==> src/rtl/alu_mul_seq.sv <==
// alu_mul_seq: sequential unsigned 32x32 shift-add multiplier that borrows
// the shared 32-bit ALU as its adder. When idle the ALU ports are a plain
// passthrough of the external datapath request.
module alu_mul_seq (
  input  logic        clk,
  input  logic        rst_n,
  input  logic        start_i,
  input  logic [31:0] mcand_i,
  input  logic [31:0] mplier_i,
  input  logic [31:0] ext_src1_i,
  input  logic [31:0] ext_src2_i,
  input  logic [3:0]  ext_ctrl_i,
  output logic [31:0] alu_src1_o,
  output logic [31:0] alu_src2_o,
  output logic [3:0]  alu_ctrl_o,
  input  logic [31:0] alu_result_i,
  input  logic        alu_cout_i,
  output logic        busy_o,
  output logic        done_o,
  output logic [63:0] product_o
);

  typedef enum logic [1:0] {
    IDLE = 2'd0,
    RUN  = 2'd1,
    DONE = 2'd2
  } state_e;

  localparam logic [3:0] ALU_ADD = 4'b0010;

  state_e      state_q, state_d;
  logic [31:0] hi_q, hi_d;
  logic [31:0] lo_q, lo_d;
  logic [31:0] m_q, m_d;
  logic [4:0]  count_q, count_d;

  // State and datapath registers; reset clears everything and aborts any run.
  always_ff @(posedge clk or negedge rst_n) begin
    if (!rst_n) begin
      state_q <= IDLE;
      hi_q    <= '0;
      lo_q    <= '0;
      m_q     <= '0;
      count_q <= '0;
    end else begin
      state_q <= state_d;
      hi_q    <= hi_d;
      lo_q    <= lo_d;
      m_q     <= m_d;
      count_q <= count_d;
    end
  end

  // Next-state logic and ALU steering: the ALU adds hi + (lo[0] ? M : 0)
  // during RUN, and the 33-bit sum shifted right by one folds into {hi,lo}.
  always_comb begin
    state_d    = state_q;
    hi_d       = hi_q;
    lo_d       = lo_q;
    m_d        = m_q;
    count_d    = count_q;
    alu_src1_o = ext_src1_i;
    alu_src2_o = ext_src2_i;
    alu_ctrl_o = ext_ctrl_i;
    busy_o     = 1'b0;
    done_o     = 1'b0;

    unique case (state_q)
      IDLE: begin
        if (start_i) begin
          m_d     = mcand_i;
          hi_d    = '0;
          lo_d    = mplier_i;
          count_d = '0;
          state_d = RUN;
        end
      end

      RUN: begin
        busy_o     = 1'b1;
        alu_ctrl_o = ALU_ADD;
        alu_src1_o = hi_q;
        alu_src2_o = lo_q[0] ? m_q : 32'h0;
        hi_d       = {alu_cout_i, alu_result_i[31:1]};
        lo_d       = {alu_result_i[0], lo_q[31:1]};
        count_d    = count_q + 5'd1;
        if (count_q == 5'd31) begin
          state_d = DONE;
        end
      end

      DONE: begin
        busy_o  = 1'b1;
        done_o  = 1'b1;
        state_d = IDLE;
      end

      default: begin
        state_d = IDLE;
      end
    endcase
  end

  // {hi,lo} is itself registered and frozen outside RUN, so it serves
  // directly as the held product.
  assign product_o = {hi_q, lo_q};

endmodule
==> config.mk <==
export PLATFORM = ihp-sg13g2
export DESIGN_NAME = alu_mul_seq
export DESIGN_NICKNAME = d
export VERILOG_FILES = /design/src/rtl/alu_mul_seq.sv
export SDC_FILE = /design/constraint.sdc
export NUM_CORES = 1
export LEC_CHECK = 0
export BUFFER_PORTS_ARGS = -buffer_cell sg13g2_buf_2
export CAP_MARGIN = 20
export CORE_UTILIZATION = 42
export CTS_CLUSTER_SIZE = 7
export DETAILED_ROUTE_END_ITERATION = 6
export GPL_TIMING_DRIVEN = 0
export PLACE_DENSITY = 0.74
export SETUP_SLACK_MARGIN = 0.5
export SYNTH_ARGS = -nofsm -noshare
export SYNTH_HDL_FRONTEND = slang
export SYNTH_SLANG_ARGS = --single-unit
export TNS_END_PERCENT = 20
==> constraint.sdc <==
create_clock -name clk -period 1.5 [get_ports clk]
set_clock_uncertainty 0.1 [all_clocks]
set_input_delay 0.3 -clock clk [delete_from_list [all_inputs] [get_ports clk]]
set_output_delay 0.3 -clock clk [all_outputs]
set_load 0.005 [all_outputs]
==> flow_summary.toml, run 1 <==
[outcome]
status = "finished, violations left"
violations = "max-fanout violations, negative setup slack"

[setup_path]
cp_max_fo = 8
crit_path_start_kind = "flip-flop"
r2r_start = "state_q[0]"
r2r-end = "lo_q[13]"
arrival_ns = 1.24
r2r_setup_slack_ns = 0.23
crit_required_ns = 1.10
crit_type = "flip-flop to output port"
r2r_cells = 9
endpoint_kind = "output port"

[die]
rows = 39
io_pins = 302
fp.coreArea_um2 = 22400
chipHeight_um = 187
chipWidth_um = 187
die_area_um2 = 35000
n_tap_cell = 0
initial_core_util_pct = 43.5

[timing]
fin_setup_tns_ns = -6.77
report.final.slew_viol_count = 0
finalWorstSetupSlack_ns = -0.143
period_minus_slack_ns = 1.64
hold_viol = 0
setup_violations = 66
worst_pin_slew_ns = 0.243
finalCritPeriodShare_pct = 110
whs_ns = 0.0973
relSlewSlack_pct = 90.3
rsz0062_at_grt = "yes"
clock.fmax_mhz = 608
drv_fanout = 1

[power]
powerDensity_nw_per_um2 = 974
total_power_w = 0.0145
p_leak_nw = 621
max-vdd-ir-drop_uv = 9460

[cts]
cts_made_buffers = 17
ctsLongestPathBuffers = 2
clk_latency_ns = 0.29
cts.clk_slew.worst_paths_ns = 0.03
cts.sinks = 103
htree_levels = 4
clockRootBuffer = "buf_8"
tritoncts = "done"

[route]
wl_per_cell_um = 30.9
vias = 5221
vias_per_cell = 5.72
final_antenna_net_count = 0
firstDrtPassIters = 4
routed_wl_mm = 28.1
dr.first_iter.drc_count = 273
drc = 0

[place]
gp_congestion = 0.611
dp.final_hpwl_mm = 22.7
portBuffers = 301

[hold_path]
min_to = "m_q[26]"
whs_path_depth = 2
hold_class = "input port to flip-flop"
hold_start = "mcand_i[26]"

[grt]
grt_pass1_wl_mm = 41.2
overflow = 0
antenna_found_initial = 0
track_usage_pct = 10.4
grt_pass1_vias = 5548
grt_max_degree = 17

[synth]
synthSimpleGateAreaFrac_pct = 8.36
synth-warning-count = 1
seq_area_frac_synth_pct = 51.9
synth-main-ff-cell = "dfrbpq_1"
yosysTopAreaCell = "dfrbpq_1"
synth.most_common_cell = "dfrbpq_1"
synth_area_leaders = "dfrbpq_1 52%, mux2_1 13%, o21ai_1 9.3%, a21o_1 4.2%, a22oi_1 3.5%"
syn_inst = 511
synth.avg_cell_area_um2 = 19.0
synth_top_cell_area_share_pct = 51.9
synth-seq-cells = 103
synthesis.area_um2 = 9720
synth_commonest_cells = "103 x dfrbpq_1, 100 x o21ai_1, 68 x mux2_1, 37 x inv_1, 37 x nand3_1"
synth.distinct_cells = 25
synth_comb_area_leader = "compound AO/OA/AOI/OAI gates"
synth-compound-area-share_pct = 17.3
synthXorXnorAreaFrac_pct = 0
muxShareOfSynthArea_pct = 12.7
synthesis.nets = 679

[final_layout]
drive_above_1_share_pct = 52.1
antennaDiodeCount = 0
finalNetCount = 1067
syn2layout_area_growth_pct = 52.8

[job]
cap_violations = 0
-- power by group --
group / switching (W) / total, W / internal, W
Sequential: 0.000549 / 0.00604 / 0.00549
Clock: 0.000824 / 0.00248 / 0.00166
Combinational: 0.00230 / 0.00593 / 0.00364
-- cells by family (layout without fill, tap and decap cells) --
| group | count (synthesis) | in the layout |
|---|---|---|
| muxes | 68 | 68 |
| buffers and inverters | 86 | 487 |
| AOI/OAI and AO/OA | 166 | 166 |
| DFF | 103 | 103 |
| and+or+nand+nor | 88 | 88 |
-- critical path, cell delays in order (launching register included) --
cell	delay, ns
dfrbpq_2	0.19
buf_8	0.07
nor2b_2	0.06
buf_8	0.09
buf_16	0.07
buf_16	0.08
buf_16	0.07
buf_16	0.06
nand3_1	0.10
o21ai_1	0.06
buf_2	0.09
-- how the worst max path moves through the flow --
stage               startpoint             end  slack, ns  depth (start not counted)
floorplan              start_i         m_q[10]       0.39                          6
global placement         rst_n         m_q[18]      -0.43                          1
detailed placement  state_q[1]  alu_src2_o[30]      -0.47                         10
CTS                 state_q[1]  alu_src2_o[26]      -0.18                         10
global route        state_q[1]  alu_src2_o[22]      -0.23                         10
finish              state_q[1]  alu_src2_o[26]      -0.14                         10
-- layer usage --
metal / wire [µm] / track usage [%] / part of all wire (%) / vias to the layer above
Metal1: - / - / - / 2667
Metal2: 15500 / 26.5 / 55 / 2443
Metal3: 12100 / 16.1 / 43 / 109
Metal4: 503 / 0 / 1.8 / 2
Metal5: 11 / 0 / 0.039 / -
-- per-stage QoR --
| step | utilization (%) | worst slack, ns | area [µm²] | cells |
|---|---|---|---|---|
| after detailed placement | 57.8 | -0.470 | 12900 | 867 |
| after CTS | 64.6 | -0.182 | 14400 | 907 |
| after floorplan | - | 0.387 | 9800 | 511 |
| after global routing | 66.4 | -0.229 | 14900 | 912 |
| after global placement | 56.0 | -0.431 | 12500 | 812 |
| final | 66.4 | -0.143 | 14900 | 912 |
-- sequential cells by signal (all words and copies together) (netlist names) --
register	count
m_q	32
state_q	2
hi_q	32
lo_q	32
count_q	5
-- layout by cell type, fill, tap and decap left out --
| master | Yosys | layout |
|---|---|---|
| a22oi_1 | 31 | 31 |
| nor3_1 | 2 | 1 |
| o21ai_1 | 100 | 100 |
| nand2b_1 | 3 | 3 |
| buf_4 | 5 | 14 |
| or4_1 | 1 | 1 |
| a21oi_1 | 3 | 3 |
| and2_2 | 1 | 1 |
| buf_16 | 3 | 33 |
| nor2_1 | 2 | 2 |
| nand3_1 | 37 | 37 |
| buf_1 | 10 | 33 |
| dfrbpq_2 | 0 | 63 |
| buf_8 | 13 | 34 |
| and2_1 | 35 | 35 |
| mux2_1 | 68 | 68 |
| dfrbpq_1 | 103 | 40 |
| inv_1 | 37 | 46 |
| nand4_1 | 1 | 1 |
| nand2_1 | 1 | 1 |
| or3_1 | 1 | 1 |
| nor3_2 | 0 | 1 |
| nor2b_2 | 2 | 2 |
| or2_1 | 2 | 2 |
| buf_2 | 17 | 326 |
| inv_4 | 0 | 1 |
| a21o_1 | 32 | 32 |
-- cell type report --
type	instances	area, µm²
clock inverter	9	49.0
multi-input combinational	322	3730
timing repair buffer	369	3960
clock buffer	23	793
fill	1069	7510
inverter	38	212
buffer	48	947
sequential	103	5160
-- what timing repair did --
action,in CTS,in global routing
endpoints found under the setup margin,248,241
hold buffers,0,0
pin swaps,9,3
gates resized for setup,124,62
setup buffers,8,5
Power figures use the tool's default switching activity.
==> run 2, diff against run 1 <==
--- a/config.mk
+++ b/config.mk
@@ -13,6 +13,7 @@
 export GPL_TIMING_DRIVEN = 0
 export PLACE_DENSITY = 0.74
 export SETUP_SLACK_MARGIN = 0.5
+export SKIP_CTS_REPAIR_TIMING = 1
 export SYNTH_ARGS = -nofsm -noshare
 export SYNTH_HDL_FRONTEND = slang
 export SYNTH_SLANG_ARGS = --single-unit
==> run 2 against run 1 <==
The run still ends with max-fanout violations, negative setup slack unresolved; cell count fell by 0.33%; sequential share of layout area fell by 0.52 points; fmax fell by 1.2%; global-route usage fell by 0.24 points; count of clock-buffer cells in the layout did not move; non-clock buffer count fell by 3; via count fell by 0.50%; largest cell class unchanged; highest routed layer unchanged.
==> flow_summary.toml, run 2 (synthesis gave the netlist of run 1 again) <==
[cts]
tritoncts = "done"
clockRootBuffer = "buf_8"
cts.sinks = 103
cts.clk_slew.worst_paths_ns = 0.03
clk_latency_ns = 0.29
ctsLongestPathBuffers = 2
cts_made_buffers = 17
htree_levels = 4

[die]
rows = 39
chipHeight_um = 187
initial_core_util_pct = 43.5
io_pins = 302
die_area_um2 = 35000
chipWidth_um = 187
n_tap_cell = 0
fp.coreArea_um2 = 22400

[power]
max-vdd-ir-drop_uv = 10300
power_frac_seq_pct = 41.3
p_sw_share_pct = 25.2
p_clk_share_pct = 16.9
switchingPower_w = 0.00368
comb_power_share_pct = 41.7
p_leak_nw = 618
powerDensity_nw_per_um2 = 970
cell_internal_pwr_w = 0.0109
total_power_w = 0.0146

[route]
vias = 5195
wl_metal2_mm = 15.4
wl_per_cell_um = 31.0
top_layer = "Metal5"
firstDrtPassIters = 4
dr.first_iter.drc_count = 258
routed_wl_mm = 28.2
wl_metal4_um = 593
metal3_length_mm = 12.2
final_antenna_net_count = 0
vias_per_cell = 5.72
drc = 0

[timing]
worst_pin_slew_ns = 0.257
period_minus_slack_ns = 1.66
drv_fanout = 1
finalWorstSetupSlack_ns = -0.164
rsz0062_at_grt = "yes"
hold_viol = 0
setup_violations = 65
finalCritPeriodShare_pct = 111
report.final.slew_viol_count = 0
relSlewSlack_pct = 89.8
clock.fmax_mhz = 601

[final_layout]
antennaDiodeCount = 0
fillers = 1040
reg_top3 = "hi_q x32, lo_q x32, m_q x32"
finalNetCount = 1064
mostFrequentLayoutCells = "322 x buf_2, 100 x o21ai_1, 68 x mux2_1, 63 x dfrbpq_2, 46 x inv_1"
drive_above_1_share_pct = 53.6
syn2layout_area_growth_pct = 55.1
final_area_um2 = 15100
layout_commonest_cell = "buf_2"

[outcome]
violations = "max-fanout violations, negative setup slack"
status = "finished, violations left"

[place]
placed_area_um2 = 12900
gp_congestion = 0.611
portBuffers = 301
dpl_worst_slack_ns = -0.470
dp.final_hpwl_mm = 22.7

[job]
cap_violations = 0

[grt]
track_usage_pct = 10.2
grt_pass1_vias = 5493
grt_max_degree = 17
overflow = 0
antenna_found_initial = 0
grt_pass1_wl_mm = 40.3

[setup_path]
cp_max_fo = 8
crit_type = "flip-flop to output port"
endpoint_kind = "output port"
arrival_ns = 1.26
critical_path.cell_chain = "nor2b_2, buf_8, buf_16, buf_16, buf_8, buf_16, nand3_1, o21ai_1, buf_2"
critical-path-slowest-cell = "dfrbpq_2"
crit_path_start_kind = "flip-flop"
crit_top_cell = "buf_16"
slowest_delay_ns = 0.20
crit_required_ns = 1.10

[hold_path]
hold_class = "input port to flip-flop"
[run 2: power by group through the flow]
| stage | Combinational, W | Sequential, W | Clock, W |
|---|---|---|---|
| after global placement | 0.00464 | 0.00589 | 0 |
| after global routing | 0.00653 | 0.00615 | 0.00262 |
| after CTS | 0.00498 | 0.00589 | 0.00252 |
| after floorplan | 0.00278 | 0.00579 | 0 |
| after detailed placement | 0.00496 | 0.00592 | 0 |
| final | 0.00610 | 0.00604 | 0.00248 |
[run 2: metal layers]
layer   GRT usage [%]  up-vias
Metal4         0.0385        2
Metal5              0        -
Metal3           16.1       88
Metal2           25.5     2437
Metal1              -     2668
[run 2: cell type report]
cell class | instances | area, µm² | area share (%)
multi-input combinational | 322 | 3740 | 24.8
inverter | 38 | 212 | 1.41
sequential | 103 | 5160 | 34.2
timing repair buffer | 366 | 4090 | 27.1
clock buffer | 23 | 793 | 5.26
buffer | 48 | 1030 | 6.84
clock inverter | 9 | 49.0 | 0.325
[run 2: path summary, 6_finish.rpt]
check                            start        endpoint  slack (ns)  cells past startpoint
max reg2reg                 state_q[0]         m_q[15]        0.34                      8
min reg2reg                    lo_q[6]         lo_q[6]        0.20                      2
min                        mcand_i[26]         m_q[26]         0.1                      2
max in group asynchronous        rst_n         lo_q[1]        0.54                      5
max                         state_q[0]  alu_src2_o[29]       -0.16                      9
min in group asynchronous        rst_n        hi_q[30]        0.29                      3
[run 2: worst max-delay path, delay by kind of cell (launching register included)]
family / cells / cell delay, ns
AO/OA/AOI/OAI: 1 / 0.06
AND/OR/NAND/NOR: 2 / 0.21
buffers and inverters: 6 / 0.50
flip-flops: 1 / 0.20
[run 2: through the flow]
stage / setup TNS, ns / utilization, % / std cells / hold WS, ns
after global routing: -12.91 / 67.4 / 909 / 0.0699
final: -8.24 / 67.4 / 909 / 0.0978
after global placement: -39.99 / 56.0 / 812 / 0.194
after CTS: -35.96 / 61.6 / 899 / 0.0729
after floorplan: 0 / - / 511 / 0.189
after detailed placement: -19.34 / 57.8 / 867 / 0.201
